<file path="config.mk">
export PLATFORM = asap7
export DESIGN_NAME = alu_result_stage_flat
export DESIGN_NICKNAME = d
export VERILOG_FILES = /design/src/rtl/alu_result_stage_if.sv /design/src/rtl/alu_result_stage.sv /design/src/flat_wrapper.sv
export SDC_FILE = /design/constraint.sdc
export NUM_CORES = 1
export LEC_CHECK = 0
export BUFFER_PORTS_ARGS = -buffer_cell BUFx4_ASAP7_75t_R
export CORE_ASPECT_RATIO = 1.1
export CORE_MARGIN = 1
export CORE_UTILIZATION = 59
export CORNER = TC
export CTS_CLUSTER_SIZE = 24
export DETAILED_ROUTE_END_ITERATION = 12
export PLACE_DENSITY_LB_ADDON = 0.08
export SETUP_SLACK_MARGIN = 5.0
export SYNTH_ARGS = -nofsm -noshare
export SYNTH_HDL_FRONTEND = slang
export SYNTH_SLANG_ARGS = --single-unit
</file>
<file path="constraint.sdc">
# times in ps, capacitances in fF
create_clock -name clk -period 450 [get_ports clk]
set_clock_uncertainty 20 [all_clocks]
set_input_delay 67.5 -clock clk [delete_from_list [all_inputs] [get_ports clk]]
set_output_delay 67.5 -clock clk [all_outputs]
set_load 0.5 [all_outputs]
</file>
<file path="src/rtl/alu_result_stage_if.sv">
// Handshake bundle between an ALU and its result stage: push side, pop side,
// sticky flag status and drop statistics.
interface alu_result_stage_if #(
   parameter int WIDTH  = 32,
   parameter int OP_LEN = 5,
   parameter int DEPTH  = 4
);
   localparam int LW = $clog2(DEPTH) + 1;

   logic              in_valid;
   logic              in_ready;
   logic [OP_LEN-1:0] in_opcode;
   logic [WIDTH-1:0]  in_result;
   logic              in_cout;
   logic              in_neg;
   logic              in_ovf;
   logic              in_zero;
   logic              out_valid;
   logic              out_ready;
   logic [WIDTH-1:0]  out_result;
   logic [OP_LEN-1:0] out_opcode;
   logic [3:0]        out_flags;
   logic [3:0]        sticky_flags;
   logic              sticky_clr;
   logic [15:0]       drop_cnt;
   logic [LW-1:0]     level;

   modport slave (
      input  in_valid, in_opcode, in_result, in_cout, in_neg, in_ovf, in_zero,
      input  out_ready, sticky_clr,
      output in_ready, out_valid, out_result, out_opcode, out_flags,
      output sticky_flags, drop_cnt, level
   );

   modport master (
      output in_valid, in_opcode, in_result, in_cout, in_neg, in_ovf, in_zero,
      output out_ready, sticky_clr,
      input  in_ready, out_valid, out_result, out_opcode, out_flags,
      input  sticky_flags, drop_cnt, level
   );
endinterface

</file>
<file path="src/rtl/alu_result_stage.sv">
// ALU result FIFO: legal opcodes (1..3) are queued with flags, others are counted and dropped.
// One-cycle latency to head; in_ready drops when full (registered), out_valid holds until out_ready.
module alu_result_stage #(
   parameter int WIDTH  = 32,
   parameter int OP_LEN = 5,
   parameter int DEPTH  = 4
) (
   input logic               clk,
   input logic               rst_n,
   alu_result_stage_if.slave bus
);
   localparam int PW = $clog2(DEPTH);
   localparam int LW = PW + 1;
   localparam logic [LW-1:0] FULL = LW'(DEPTH);

   typedef struct packed {
      logic [WIDTH-1:0]  result;
      logic [OP_LEN-1:0] opcode;
      logic [3:0]        flags;
   } entry_t;

   entry_t        mem_q [DEPTH];
   logic [PW-1:0] wr_ptr_q, wr_ptr_d;
   logic [PW-1:0] rd_ptr_q, rd_ptr_d;
   logic [LW-1:0] level_q, level_d;
   logic [3:0]    sticky_q, sticky_d;
   logic [15:0]   drop_cnt_q, drop_cnt_d;
   logic          legal, xfer, push, drop, pop;
   entry_t        in_entry, head;

   always_comb begin
      in_entry.result = bus.in_result;
      in_entry.opcode = bus.in_opcode;
      in_entry.flags  = {bus.in_cout, bus.in_neg, bus.in_ovf, bus.in_zero};

      legal = (bus.in_opcode == OP_LEN'(1)) || (bus.in_opcode == OP_LEN'(2)) ||
              (bus.in_opcode == OP_LEN'(3));
      // Acceptance looks only at registered occupancy, so a same-cycle pop never opens a full FIFO.
      xfer  = bus.in_valid && (level_q != FULL);
      push  = xfer && legal;
      drop  = xfer && !legal;
      pop   = (level_q != '0) && bus.out_ready;

      wr_ptr_d = push ? wr_ptr_q + PW'(1) : wr_ptr_q;
      rd_ptr_d = pop  ? rd_ptr_q + PW'(1) : rd_ptr_q;
      level_d  = level_q + LW'(push) - LW'(pop);

      sticky_d = sticky_q;
      if (push) begin
         sticky_d = bus.sticky_clr ? in_entry.flags : (sticky_q | in_entry.flags);
      end else if (bus.sticky_clr) begin
         sticky_d = '0;
      end

      drop_cnt_d = drop_cnt_q;
      if (drop && (drop_cnt_q != 16'hFFFF)) begin
         drop_cnt_d = drop_cnt_q + 16'd1;
      end

      head = (level_q != '0) ? mem_q[rd_ptr_q] : '0;
   end

   always_ff @(posedge clk or negedge rst_n) begin
      if (!rst_n) begin
         wr_ptr_q   <= '0;
         rd_ptr_q   <= '0;
         level_q    <= '0;
         sticky_q   <= '0;
         drop_cnt_q <= '0;
      end else begin
         wr_ptr_q   <= wr_ptr_d;
         rd_ptr_q   <= rd_ptr_d;
         level_q    <= level_d;
         sticky_q   <= sticky_d;
         drop_cnt_q <= drop_cnt_d;
      end
   end

   // Storage needs no reset: entries are only visible through level_q.
   always_ff @(posedge clk) begin
      if (push) begin
         mem_q[wr_ptr_q] <= in_entry;
      end
   end

   assign bus.in_ready     = (level_q != FULL);
   assign bus.out_valid    = (level_q != '0);
   assign bus.out_result   = head.result;
   assign bus.out_opcode   = head.opcode;
   assign bus.out_flags    = head.flags;
   assign bus.sticky_flags = sticky_q;
   assign bus.drop_cnt     = drop_cnt_q;
   assign bus.level        = level_q;
endmodule

</file>
<file path="src/flat_wrapper.sv">
// flat-port wrapper written by rule: the top's interface ports become plain ports
module alu_result_stage_flat 
#(
   parameter int WIDTH  = 32,
   parameter int OP_LEN = 5,
   parameter int DEPTH  = 4
)
  (clk, rst_n, bus_in_valid, bus_in_opcode, bus_in_result, bus_in_cout, bus_in_neg, bus_in_ovf, bus_in_zero, bus_out_ready, bus_sticky_clr, bus_in_ready, bus_out_valid, bus_out_result, bus_out_opcode, bus_out_flags, bus_sticky_flags, bus_drop_cnt, bus_level);
  alu_result_stage_if #(.WIDTH(WIDTH), .OP_LEN(OP_LEN), .DEPTH(DEPTH)) bus_i ();
  input logic clk;
  input logic rst_n;
  input wire logic [$bits(bus_i.in_valid)-1:0] bus_in_valid;
  input wire logic [$bits(bus_i.in_opcode)-1:0] bus_in_opcode;
  input wire logic [$bits(bus_i.in_result)-1:0] bus_in_result;
  input wire logic [$bits(bus_i.in_cout)-1:0] bus_in_cout;
  input wire logic [$bits(bus_i.in_neg)-1:0] bus_in_neg;
  input wire logic [$bits(bus_i.in_ovf)-1:0] bus_in_ovf;
  input wire logic [$bits(bus_i.in_zero)-1:0] bus_in_zero;
  input wire logic [$bits(bus_i.out_ready)-1:0] bus_out_ready;
  input wire logic [$bits(bus_i.sticky_clr)-1:0] bus_sticky_clr;
  output wire logic [$bits(bus_i.in_ready)-1:0] bus_in_ready;
  output wire logic [$bits(bus_i.out_valid)-1:0] bus_out_valid;
  output wire logic [$bits(bus_i.out_result)-1:0] bus_out_result;
  output wire logic [$bits(bus_i.out_opcode)-1:0] bus_out_opcode;
  output wire logic [$bits(bus_i.out_flags)-1:0] bus_out_flags;
  output wire logic [$bits(bus_i.sticky_flags)-1:0] bus_sticky_flags;
  output wire logic [$bits(bus_i.drop_cnt)-1:0] bus_drop_cnt;
  output wire logic [$bits(bus_i.level)-1:0] bus_level;
  assign bus_i.in_valid = bus_in_valid;
  assign bus_i.in_opcode = bus_in_opcode;
  assign bus_i.in_result = bus_in_result;
  assign bus_i.in_cout = bus_in_cout;
  assign bus_i.in_neg = bus_in_neg;
  assign bus_i.in_ovf = bus_in_ovf;
  assign bus_i.in_zero = bus_in_zero;
  assign bus_i.out_ready = bus_out_ready;
  assign bus_i.sticky_clr = bus_sticky_clr;
  assign bus_in_ready = bus_i.in_ready;
  assign bus_out_valid = bus_i.out_valid;
  assign bus_out_result = bus_i.out_result;
  assign bus_out_opcode = bus_i.out_opcode;
  assign bus_out_flags = bus_i.out_flags;
  assign bus_sticky_flags = bus_i.sticky_flags;
  assign bus_drop_cnt = bus_i.drop_cnt;
  assign bus_level = bus_i.level;
  alu_result_stage #(.WIDTH(WIDTH), .OP_LEN(OP_LEN), .DEPTH(DEPTH)) u_core (.clk(clk), .rst_n(rst_n), .bus(bus_i));
endmodule
</file>
# After elaboration in Yosys (flattened, before gate mapping)
# Memories as Yosys holds them, arrays and structs flattened.
# Index checks and enable logic that the tools add are counted.
# classes
eq_ne	5
n_bitwise	1
n_mux	6
n_reduce_logical	10
n_addsub	5
# ops
op	count
41-bit 2-to-1 mux	1
16-bit by 1-bit adder with 16-bit output (second input constant)	1
16-bit != test (second input constant)	1
4-bit 2-to-1 mux	3
5-bit by 2-bit equality test with 1-bit output (second input constant)	2
5-bit by 1-bit equality test with 1-bit output (second input constant)	1
1-bit logical AND	5
2-bit by 1-bit adder with 2-bit output (second input constant)	2
4-bit OR	1
3-bit by 1-bit adder with 3-bit output	1
3-bit != test (second input constant)	1
3-bit nonzero test	1
3-bit by 1-bit subtractor with 3-bit output	1
1-bit logical OR	2
1-bit 2-to-1 mux	2
2-bit nonzero test	1
1-bit logical NOT	1
# totals
wordCells	33
register_bits	27
memories	1
ram_bits	164
# mem_list
memory	depth	word_bits	read_ports	rd_ports_with_merged_regs	write_ports	line_no	rtl
u_core.mem_q	4	41	1	0	1	alu_result_stage.sv:22	entry_t mem_q [DEPTH];

# Depth between registers and ports, before layout
# Gate-level depths: netlist (run 1).
# logic_depth
word_depth	6
depth_mapped	8
mapped_depth_nobuf	8

# Worst setup path after synthesis (run 1)
# OpenSTA, ideal clock, no wires.
# synth_path
path_type	reg2reg
from	register u_core.level_q[1] (netlist: u_core.bus.level[1])
to	register u_core.level_q[2] (netlist: u_core.bus.level[2])
slack_ps	119.0
synth_period_minus_slack_ps	331.0
path_buffers	0
arrival_time_ps	292.0
setup_time_ps	18.9
path_stages_with_launch	9
cell_sequence	DFFASRHQNx1 -> NAND3x1 -> AND2x2 -> NAND2x1 -> OAI21x1 -> AND2x2 -> FAx1 -> XNOR2x2 -> XNOR2x2
# synth_via
elab_chain_len	5
# synth_rtl
item	line_no	rtl
start: declaration	alu_result_stage.sv:25	logic [LW-1:0] level_q, level_d;
start signal: assignment	alu_result_stage.sv:73	level_q <= level_d;
3-bit != test	alu_result_stage.sv:39	xfer = bus.in_valid && (level_q != FULL);
1-bit logical AND	alu_result_stage.sv:39	
1-bit logical AND	alu_result_stage.sv:40	push = xfer && legal;
3-bit by 1-bit adder with 3-bit output	alu_result_stage.sv:46	level_d = level_q + LW'(push) - LW'(pop);
3-bit by 1-bit subtractor with 3-bit output (*)	alu_result_stage.sv:46	
named net u_core.level_d[2]	alu_result_stage.sv:25	
# Mark *: on every way through the listed nets, which the timed path passes. The rest lies on a longest branch.
# A chain may end at the register's enable or synchronous reset.

# Worst setup path in the final report (run 1)
# layout_path
from	register u_core.rd_ptr_q[0]
to	output bus_out_result[5]
# layout_via
elab_chain_len	2
# layout_rtl
item	line_no	rtl
start: declaration	alu_result_stage.sv:24	logic [PW-1:0] rd_ptr_q, rd_ptr_d;
start signal: assignment	alu_result_stage.sv:72	rd_ptr_q <= rd_ptr_d;
memory 4 x 41 bit	n/a	
41-bit 2-to-1 mux	alu_result_stage.sv:60	head = (level_q != '0) ? mem_q[rd_ptr_q] : '0;
end: declaration	flat_wrapper.sv:23	output wire logic [$bits(bus_i.out_result)-1:0] bus_out_result;
# No other way between the ends.

==> results.sh, run 1 <==
export IMPL_max_freq_mhz=2300
export IMPL_ys_async_sr_fraction_pct=14.1
export IMPL_period_share_pct=96.7
export IMPL_power_density_mw_per_mm2=18800
export IMPL_finalSetupViolations=0
export IMPL_whs_path_depth=3
export IMPL_htreeDepth=4
export IMPL_synth_seq_area_share_pct=46.2
export IMPL_nets=1160
export IMPL_peakVddDrop_mv=5.55
export IMPL_die_y_um=17.3
export IMPL_start_util_pct=59.9
export IMPL_dieArea_um2=275
export IMPL_synthToLayoutAreaGrowth_pct=16.2
export IMPL_overflow=0
export IMPL_rows=56
export IMPL_hold_class="primary input to flop"
export IMPL_routed_wl_mm=2.10
export IMPL_synth_area_top_cells="DFFHQNx1 38%, NOR2x1 12%, AO21x1 11%"
export IMPL_vias=8182
export IMPL_grt_max_degree=85
export IMPL_coreArea_um2=210
export IMPL_tns_ps=0
export IMPL_holdWs_ps=8.99
export IMPL_drive_gt1_share_pct=31.8
export IMPL_cts_buffer_depth=2
export IMPL_syn_inst=970
export IMPL_holdCritStartpoint="bus_out_ready"
export IMPL_fillerInstances=1147
export IMPL_post_synth_cell_area_avg_um2=0.130
export IMPL_path_class="flop to output port"
export IMPL_cts_buffers_inserted=17
export IMPL_finalHoldViolCount=0
export IMPL_grt_pass1_wl_mm=3.42
export IMPL_drt_iter0_markers=215
export IMPL_status="completed"
export IMPL_postCtsSetupBuffers=0
export IMPL_critPathRequiredTime_ps=363
export IMPL_rrSetupSlack_ps=87
export IMPL_rr_worst_depth=6
export IMPL_ant_nets=0
export IMPL_period_needed_ps=435
export IMPL_cts_root_buf="BUFx4"
export IMPL_cts_tree="done"
export IMPL_io_buffers=111
export IMPL_ys_warn_count=1
export IMPL_dp_hpwl_mm=1.34
export IMPL_place_congestion=0.527
export IMPL_io_pins=112
export IMPL_critPathMaxFanout=80
export IMPL_cts_sinks=191
export IMPL_yosys_register_bits=191
export IMPL_grt_setup_unrepaired="false"
export IMPL_grt_pass1_vias=7717
export IMPL_startpoint_type="flop"
export IMPL_synth_top_area_share_pct=38.1
export IMPL_fp_dieW_um=15.9
export IMPL_hold_end="u_core.bus.level[0]$_DFF_PN0_"
export IMPL_path_clk_slew_ps=18
export IMPL_detail_route_first_pass_iterations=2
export IMPL_grt_use_total_pct=9.40
export IMPL_power_mw=2.75
export IMPL_r2r_end="u_core.mem_q[3][26]$_DFFE_PP_"
export IMPL_antenna_cells=0
export IMPL_synth_most_common_cell="NOR2x1"
export IMPL_drv_cap=0
export IMPL_synth_largest_area_cell="DFFHQNx1"
export IMPL_synth_cell_type_count=32
export IMPL_synth_cell_area_um2=126
export IMPL_slew_violations=0
export IMPL_worst_slew_pin_slew_ps=151
export IMPL_yosys_most_used_dff="DFFHQNx1"
export IMPL_p_leak_nw=115
export IMPL_r2r_start="u_core.bus.level[0]$_DFF_PN0_"
export IMPL_drc=0
export IMPL_relSlewSlack_pct=53.0
export IMPL_synth_common_cells="168 x NOR2x1, 164 x DFFHQNx1, 151 x AO21x1"
export IMPL_wl_per_cell_um=1.69
export IMPL_endpoint_kind="output port"
export IMPL_arrival_ps=348
export IMPL_vias_per_cell=6.61
export IMPL_clk_latency_ps=85
cell usage in the layout, fill, tap and decap left out, types with 6 or more instances in the layout:
master | Yosys | routed
NAND2x1 | 87 | 86
OA21x2 | 45 | 45
DFFASRHQNx1 | 27 | 27
OA211x2 | 82 | 82
BUFx2 | 59 | 45
INVx1 | 112 | 111
XNOR2x2 | 15 | 15
BUFx10 | 0 | 20
BUFx4 | 0 | 112
NOR2x1 | 168 | 168
AND2x2 | 7 | 7
TIEHIx1 | 1 | 27
OR3x1 | 6 | 6
AO21x1 | 151 | 151
DFFHQNx1 | 164 | 164
metrics by stage:
| stage | util [%] | cells | setup slack, ps | cell area [um2] |
|---|---|---|---|---|
| after detailed placement | 65.6 | 1163 | 102 | 138 |
| after floorplan | - | 996 | 119 | 127 |
| after global placement | 65.6 | 1163 | 105 | 138 |
| final | 69.6 | 1238 | 14.7 | 146 |
| after global routing | 69.6 | 1238 | 5.87 | 146 |
| after CTS | 69.5 | 1238 | 12.6 | 146 |
routing by layer:
layer  vias to the layer above  track usage [%]  routed length [um]
M1                        3416                -                   -
M2                        4378             21.1                 833
M3                         312             19.4                1040
M4                          76             2.96                 169
M5                           0             2.44                  57
M6                           0                0                   0
M7                           -                0                   0
how the worst max path moves through the flow:
stage,start,slack (ps),end,cells past startpoint
floorplan,u_core.bus.level[1]$_DFF_PN0_,119,u_core.bus.level[2]$_DFF_PN0_,8
global placement,u_core.bus.level[1]$_DFF_PN0_,105,u_core.mem_q[3][26]$_DFFE_PP_,6
detailed placement,u_core.bus.level[0]$_DFF_PN0_,102,u_core.mem_q[3][26]$_DFFE_PP_,6
CTS,u_core.rd_ptr_q[0]$_DFFE_PN0P_,13,bus_out_result[16],6
global route,u_core.rd_ptr_q[1]$_DFFE_PN0P_,6,bus_out_result[29],5
finish,u_core.rd_ptr_q[0]$_DFFE_PN0P_,15,bus_out_result[5],5
repair_timing:
item | CTS | global route
resized for setup | 0 | 4
endpoints found under the setup margin | 0 | 28
hold endpoints to repair | 182 | 0
hold buffers | 43 | 0
state kept, by name, summed over array words and instances (netlist names):
| signal | flops |
|---|---|
| u_core.bus.sticky_flags | 4 |
| u_core.bus.level | 3 |
| u_core.rd_ptr_q | 2 |
| u_core.mem_q | 164 |
| u_core.bus.drop_cnt | 16 |
| u_core.wr_ptr_q | 2 |
kinds of logic after synthesis:
kind of cell	after synthesis	share of synthesized area, %
simple gates	292	20.7
compound gates	288	22.8
flops	191	46.2
buf+inv	180	7.93
xor+xnor	17	2.18
fa+ha+maj	1	0.162
other cells	1	0.0348
final cells by class:
| cell class | count | area (um2) | area share [%] |
|---|---|---|---|
| clock inverters | 10 | 0.889 | 0.609 |
| well taps | 112 | 3.27 | 2.24 |
| repair buffers | 165 | 15.9 | 10.9 |
| clock buffers | 22 | 4.13 | 2.83 |
| inverters | 113 | 4.97 | 3.40 |
| flip-flops and latches | 191 | 58.1 | 39.8 |
| tie cells | 27 | 1.18 | 0.809 |
| multi-input cells | 598 | 57.6 | 39.5 |
where the power goes:
| part | total [mW] | internal (mW) | switching, mW |
|---|---|---|---|
| sequential | 1.13 | 0.936 | 0.198 |
| clock | 0.384 | 0.198 | 0.185 |
| combinational | 1.23 | 0.780 | 0.450 |
| total | 2.75 | 1.91 | 0.833 |
worst max-delay path, cell delays in order (launching register included):
cell and delay (ps):
DFFASRHQNx1 67, BUFx8 47, NAND2x1 35, OA211x2 32, OA21x2 22, BUFx4 23
Power figures use the tool's default switching activity.
==> run 2: changes to the inputs <==
--- a/config.mk
+++ b/config.mk
@@ -5,13 +5,14 @@
 export SDC_FILE = /design/constraint.sdc
 export NUM_CORES = 1
 export LEC_CHECK = 0
-export BUFFER_PORTS_ARGS = -buffer_cell BUFx4_ASAP7_75t_R
+export ABC_AREA = 1
 export CORE_ASPECT_RATIO = 1.1
 export CORE_MARGIN = 1
-export CORE_UTILIZATION = 59
+export CORE_UTILIZATION = 60
 export CORNER = TC
 export CTS_CLUSTER_SIZE = 24
 export DETAILED_ROUTE_END_ITERATION = 12
+export DONT_BUFFER_PORTS = 1
 export PLACE_DENSITY_LB_ADDON = 0.08
 export SETUP_SLACK_MARGIN = 5.0
 export SYNTH_ARGS = -nofsm -noshare
==> run 2 against run 1 <==
Net effect: die area shrank 0.39%; fmax shrank 0.96%; register-to-register slack lost 18 ps; clock-buffer cell count grew 1; hold slack lost 4.5 ps; clock power grew 7.8%; sequential share of layout area grew 1.5 points; design area shrank 3.7%; power shrank 7.7%; largest power group is now registers.
==> results.sh, run 2 <==
export IMPL_status="completed"
export IMPL_drc=0
export IMPL_synth_area_top_cells="DFFHQNx1 38%, AO21x1 17%, NOR2x1 12%"
export IMPL_pre_cts_ws_ps=93.0
export IMPL_synth_cell_type_count=33
export IMPL_post_synth_cell_area_avg_um2=0.138
export IMPL_hold_class="primary input to flop"
export IMPL_period_needed_ps=440
export IMPL_relSlewSlack_pct=21.9
export IMPL_fillerInstances=1093
export IMPL_multiInputGateArea_um2=60.3
export IMPL_yosys_most_used_dff="DFFHQNx1"
export IMPL_place_area_um2=126
export IMPL_power_frac_seq_pct=41.7
export IMPL_io_pins=112
export IMPL_place_congestion=0.549
export IMPL_yosys_register_bits=191
export IMPL_dieArea_um2=274
export IMPL_ctsHoldBuffers=120
export IMPL_htreeDepth=4
export IMPL_slew_violations=0
export IMPL_nets=1077
export IMPL_power_density_mw_per_mm2=18000
export IMPL_p_leak_nw=109
export IMPL_critPathRequiredTime_ps=363
export IMPL_clock_power_share_pct=16.3
export IMPL_cts_sinks=191
export IMPL_largest_reg_flops=164
export IMPL_startpoint_type="flop"
export IMPL_period_share_pct=97.7
export IMPL_drv_cap=0
export IMPL_dp_hpwl_mm=1.45
export IMPL_synth_top_area_share_pct=37.6
export IMPL_design_area_um2=141
export IMPL_die_y_um=17.3
export IMPL_tns_ps=0
export IMPL_synth_seq_area_share_pct=45.6
export IMPL_syn_inst=920
export IMPL_layout_commonest_cell="AO21x1"
export IMPL_finalHoldViolCount=0
export IMPL_arrival_ps=352
export IMPL_start_util_pct=60.9
export IMPL_top_register="u_core.mem_q"
export IMPL_dp_cells=1003
export IMPL_synthToLayoutAreaGrowth_pct=10.5
export IMPL_synth_cell_area_um2=127
export IMPL_switching_share_pct=32.8
export IMPL_clk_latency_ps=85
export IMPL_cts_tree="done"
export IMPL_synth_most_common_cell="AO21x1"
export IMPL_ys_warn_count=1
export IMPL_cts_buffers_inserted=17
export IMPL_grt_max_degree=83
export IMPL_fp_dieW_um=15.9
export IMPL_drt_iter0_markers=194
export IMPL_vias=8171
export IMPL_critPathMaxFanout=82
export IMPL_peakVddDrop_mv=6.59
export IMPL_path_class="flop to output port"
export IMPL_synth_common_cells="243 x AO21x1, 173 x NOR2x1, 164 x DFFHQNx1"
export IMPL_path_clk_slew_ps=19
export IMPL_drive_gt1_share_pct=27.8
export IMPL_overflow=0
export IMPL_worst_slew_pin_slew_ps=250
export IMPL_io_buffers=0
export IMPL_detail_route_first_pass_iterations=4
export IMPL_vias_per_cell=7.07
export IMPL_p_int_mw=1.70
export IMPL_routed_wl_mm=2.35
export IMPL_cts_root_buf="BUFx4"
export IMPL_rows=56
export IMPL_cts_buffer_depth=2
export IMPL_max_freq_mhz=2280
export IMPL_worst_slack_ps=10.5
export IMPL_layoutNonFillerInstCount=1155
export IMPL_grt_setup_unrepaired="false"
export IMPL_finalSetupViolations=0
export IMPL_cts_resized=0
export IMPL_postLayoutCoreUtil_pct=67.3
export IMPL_seq_area_um2=58.1
export IMPL_final_cell_mix="243 x AO21x1, 173 x NOR2x1, 164 x DFFHQNx1"
export IMPL_grt_pass1_wl_mm=3.84
export IMPL_ant_nets=0
export IMPL_grt_use_total_pct=10.7
export IMPL_postCtsSetupBuffers=0
export IMPL_ys_async_sr_fraction_pct=14.1
export IMPL_antenna_cells=0
export IMPL_wl_per_cell_um=2.03
export IMPL_synth_largest_area_cell="DFFHQNx1"
export IMPL_grt_pass1_vias=8199
export IMPL_endpoint_kind="output port"
export IMPL_coreArea_um2=209
export IMPL_switchingPower_uw=830
export IMPL_combPwrFrac_pct=42.0
==> run 2: layout make-up <==
| class | instances | share of cell area [%] |
|---|---|---|
| well taps | 112 | 2.32 |
| clock buffers | 23 | 3.32 |
| flip-flops and latches | 191 | 41.3 |
| multi-input cells | 626 | 42.9 |
| repair buffers | 133 | 7.36 |
| clock inverters | 9 | 0.736 |
| tie cells | 27 | 0.840 |
| inverters | 34 | 1.19 |
==> run 2: final timing paths <==
kind | startpoint | to | slack, ps | depth (start not counted)
worst max-delay path | u_core.rd_ptr_q[1]$_DFFE_PN0P_ | bus_out_result[2] | 10 | 4
worst min-delay path | bus_in_result[29] | u_core.mem_q[3][38]$_DFFE_PP_ | 5 | 3
worst max register to register | u_core.bus.level[1]$_DFF_PN0_ | u_core.mem_q[0][16]$_DFFE_PP_ | 68 | 7
worst min register to register | u_core.mem_q[0][8]$_DFFE_PP_ | u_core.mem_q[0][8]$_DFFE_PP_ | 34 | 1
max in group asynchronous | rst_n | u_core.bus.sticky_flags[2]$_DFFE_PN0P_ | 364 | 3
min in group asynchronous | rst_n | u_core.bus.level[0]$_DFF_PN0_ | 11 | 3
==> run 2: cell families (layout without fill, tap and decap cells) <==
group / after synthesis / in the layout / share of synthesized area [%]
other cells: 1 / 27 / 0.0344
fa+ha+maj: 1 / 1 / 0.160
xor+xnor: 17 / 17 / 2.14
simple gates: 228 / 228 / 16.7
buf+inv: 102 / 199 / 6.90
flops: 191 / 191 / 45.6
compound gates: 380 / 380 / 28.4
==> run 2: per-layer routing <==
layer  wire length [um]  GRT usage (%)  vias to the layer above
M1                    -              -                     3266
M5                   50           2.27                        0
M2                  868           23.0                     4449
M4                  207           3.59                       75
M6                    0              0                        0
M7                    0              0                        -
M3                 1220           23.0                      381
==> run 2: metrics by stage <==
stage / hold WS [ps] / total power, mW
detailed placement: 26.9 / 2.07
global placement: 26.9 / 2.06
global route: 0.0935 / 2.62
finish: 4.53 / 2.53
floorplan: 26.3 / 1.98
CTS: 2.10 / 2.54
==> run 2: power by group through the flow <==
| stage | Clock, mW | Combinational [mW] | Sequential, mW |
|---|---|---|---|
| after floorplan | 0 | 0.923 | 1.06 |
| after global placement | 0 | 0.987 | 1.07 |
| after detailed placement | 0 | 1.00 | 1.07 |
| after CTS | 0.417 | 1.07 | 1.06 |
| after global routing | 0.431 | 1.12 | 1.07 |
| final | 0.414 | 1.06 | 1.06 |
==> run 2: worst max-delay path: stages (launching register included) <==
cell and delay, ps:
DFFASRHQNx1 65, BUFx3 65, AO21x1 52, AO21x1 25, AOI21x1 14
==> run 3: changes to the inputs <==
--- a/config.mk
+++ b/config.mk
@@ -8,11 +8,12 @@
 export ABC_AREA = 1
 export CORE_ASPECT_RATIO = 1.1
 export CORE_MARGIN = 1
-export CORE_UTILIZATION = 60
+export CORE_UTILIZATION = 56
 export CORNER = TC
 export CTS_CLUSTER_SIZE = 24
 export DETAILED_ROUTE_END_ITERATION = 12
 export DONT_BUFFER_PORTS = 1
+export MAX_ROUTING_LAYER = M5
 export PLACE_DENSITY_LB_ADDON = 0.08
 export SETUP_SLACK_MARGIN = 5.0
 export SYNTH_ARGS = -nofsm -noshare
==> run 3 against run 2 <==
Net effect: global-route usage up 2.4 points; combinational power hardly changed; hold slack got worse by 0.21 ps; utilization decreased by 3.9 points; design area rose by 1.0%; largest cell class unchanged; largest power group is now combinational logic.
==> results.sh, run 3 (synthesized netlist as in run 2, its figures left out) <==
export IMPL_cts_buffer_depth=2
export IMPL_start_util_pct=56.8
export IMPL_worst_slew_pin_slew_ps=182
export IMPL_ctsHoldBuffers=120
export IMPL_finalSetupViolations=0
export IMPL_dp_hpwl_mm=1.44
export IMPL_startpoint_type="flop"
export IMPL_peakVddDrop_mv=5.73
export IMPL_power_density_mw_per_mm2=17800
export IMPL_nets=1086
export IMPL_period_share_pct=94.4
export IMPL_fp_dieW_um=16.4
export IMPL_p_leak_nw=110
export IMPL_arrival_ps=338
export IMPL_grt_max_degree=83
export IMPL_cts_resized=0
export IMPL_r2r_start="u_core.bus.level[1]$_DFF_PN0_"
export IMPL_finalHoldViolCount=0
export IMPL_ant_nets=0
export IMPL_clk_latency_ps=88
export IMPL_path_class="flop to output port"
export IMPL_io_pins=112
export IMPL_path_clk_slew_ps=19
export IMPL_routed_wl_mm=2.38
export IMPL_status="completed"
export IMPL_drive_gt1_share_pct=28.4
export IMPL_grt_pass1_wl_mm=3.85
export IMPL_grt_setup_unrepaired="false"
export IMPL_place_area_um2=126
export IMPL_layout_commonest_cell="AO21x1"
export IMPL_place_congestion=0.608
export IMPL_grt_use_total_pct=13.0
export IMPL_period_needed_ps=425
export IMPL_detail_route_first_pass_iterations=4
export IMPL_largest_reg_flops=164
export IMPL_coreArea_um2=224
export IMPL_rows=58
export IMPL_max_freq_mhz=2350
export IMPL_fillerInstances=1113
export IMPL_design_area_um2=142
export IMPL_antenna_cells=0
export IMPL_holdWs_ps=4.31
export IMPL_overflow=0
export IMPL_crit_chain="NAND2x2 > NOR2x2 > BUFx6f > AOI21x1"
export IMPL_htreeDepth=4
export IMPL_wl_per_cell_um=2.04
export IMPL_grt_pass1_vias=8243
export IMPL_vias=8282
export IMPL_endpoint_kind="output port"
export IMPL_postLayoutCoreUtil_pct=63.4
export IMPL_postCtsSetupBuffers=0
export IMPL_seq_area_um2=58.1
export IMPL_critPathRequiredTime_ps=363
export IMPL_drt_iter0_markers=148
export IMPL_cts_root_buf="BUFx4"
export IMPL_tns_ps=0
export IMPL_cts_buffers_inserted=17
export IMPL_drc=0
export IMPL_vias_per_cell=7.09
export IMPL_top_register="u_core.mem_q"
export IMPL_dieArea_um2=292
export IMPL_io_buffers=0
export IMPL_cts_sinks=191
export IMPL_drv_cap=0
export IMPL_critPathMaxFanout=29
export IMPL_hold_class="primary input to flop"
export IMPL_multiInputGateArea_um2=60.3
export IMPL_slew_violations=0
export IMPL_max_stage_delay_ps=86
export IMPL_synthToLayoutAreaGrowth_pct=11.6
export IMPL_critPathLaunch="u_core.bus.level[1]$_DFF_PN0_"
export IMPL_die_y_um=17.8
export IMPL_relSlewSlack_pct=43.2
export IMPL_final_cell_mix="243 x AO21x1, 173 x NOR2x1, 164 x DFFHQNx1"
export IMPL_cpMaxStageDelayCell="DFFASRHQNx1"
export IMPL_holdCritStartpoint="bus_in_result[21]"
export IMPL_cts_tree="done"
[run 3: changes by cell type in the layout (fill, tap and decap cells not counted), sizes merged]
cell     change
BUF          +4
INV          +1
CKINVDC      +4
[run 3: per-stage QoR]
step / power [mW] / cells / setup WS [ps]
detailed placement: 2.07 / 1007 / 82.2
global placement: 2.05 / 1007 / 89.6
CTS: 2.54 / 1159 / 23.0
global route: 2.62 / 1168 / 11.7
finish: 2.53 / 1168 / 25.0
floorplan: 1.98 / 946 / 141
[run 3: final timing paths]
| check | slack (ps) | depth (start not counted) | to |
|---|---|---|---|
| min in group asynchronous | 11 | 3 | u_core.bus.drop_cnt[11]$_DFFE_PN0P_ |
| max in group asynchronous | 364 | 3 | u_core.bus.sticky_flags[3]$_DFFE_PN0P_ |
| hold / removal | 4 | 3 | u_core.mem_q[3][30]$_DFFE_PP_ |
| setup / recovery | 25 | 4 | bus_out_opcode[3] |
| hold reg to reg | 34 | 1 | u_core.mem_q[0][8]$_DFFE_PP_ |
| setup reg to reg | 69 | 7 | u_core.mem_q[0][34]$_DFFE_PP_ |
[run 3: final cells by class]
type                    instances  share of cell area (%)
multi-input cells             626                    42.5
flip-flops and latches        191                    40.9
repair buffers                142                    7.67
clock buffers                  18                    2.68
well taps                     116                    2.38
clock inverters                14                    1.86
inverters                      34                    1.18
tie cells                      27                   0.832
[run 3: where the power goes]
group,switching [mW],leakage [nW],internal [mW]
Clock,0.213,7.92,0.201
Sequential,0.165,41.4,0.889
Combinational,0.477,60.3,0.586
Total,0.855,110,1.68
[run 3: worst max-delay path, delay by kind of cell (launching register included)]
| family | cells | cell delay (ps) |
|---|---|---|
| simple gates | 2 | 69 |
| compound gates | 1 | 30 |
| buf+inv | 1 | 56 |
| flops | 1 | 86 |
[run 3: metal layers]
| layer | track usage [%] | up-vias | wire length [um] |
|---|---|---|---|
| M1 | - | 3284 | - |
| M2 | 21.8 | 4481 | 894 |
| M3 | 21.0 | 441 | 1200 |
| M4 | 3.47 | 76 | 223 |
| M5 | 2.40 | 0 | 60 |
| M6 | - | 0 | 0 |
| M7 | - | - | 0 |
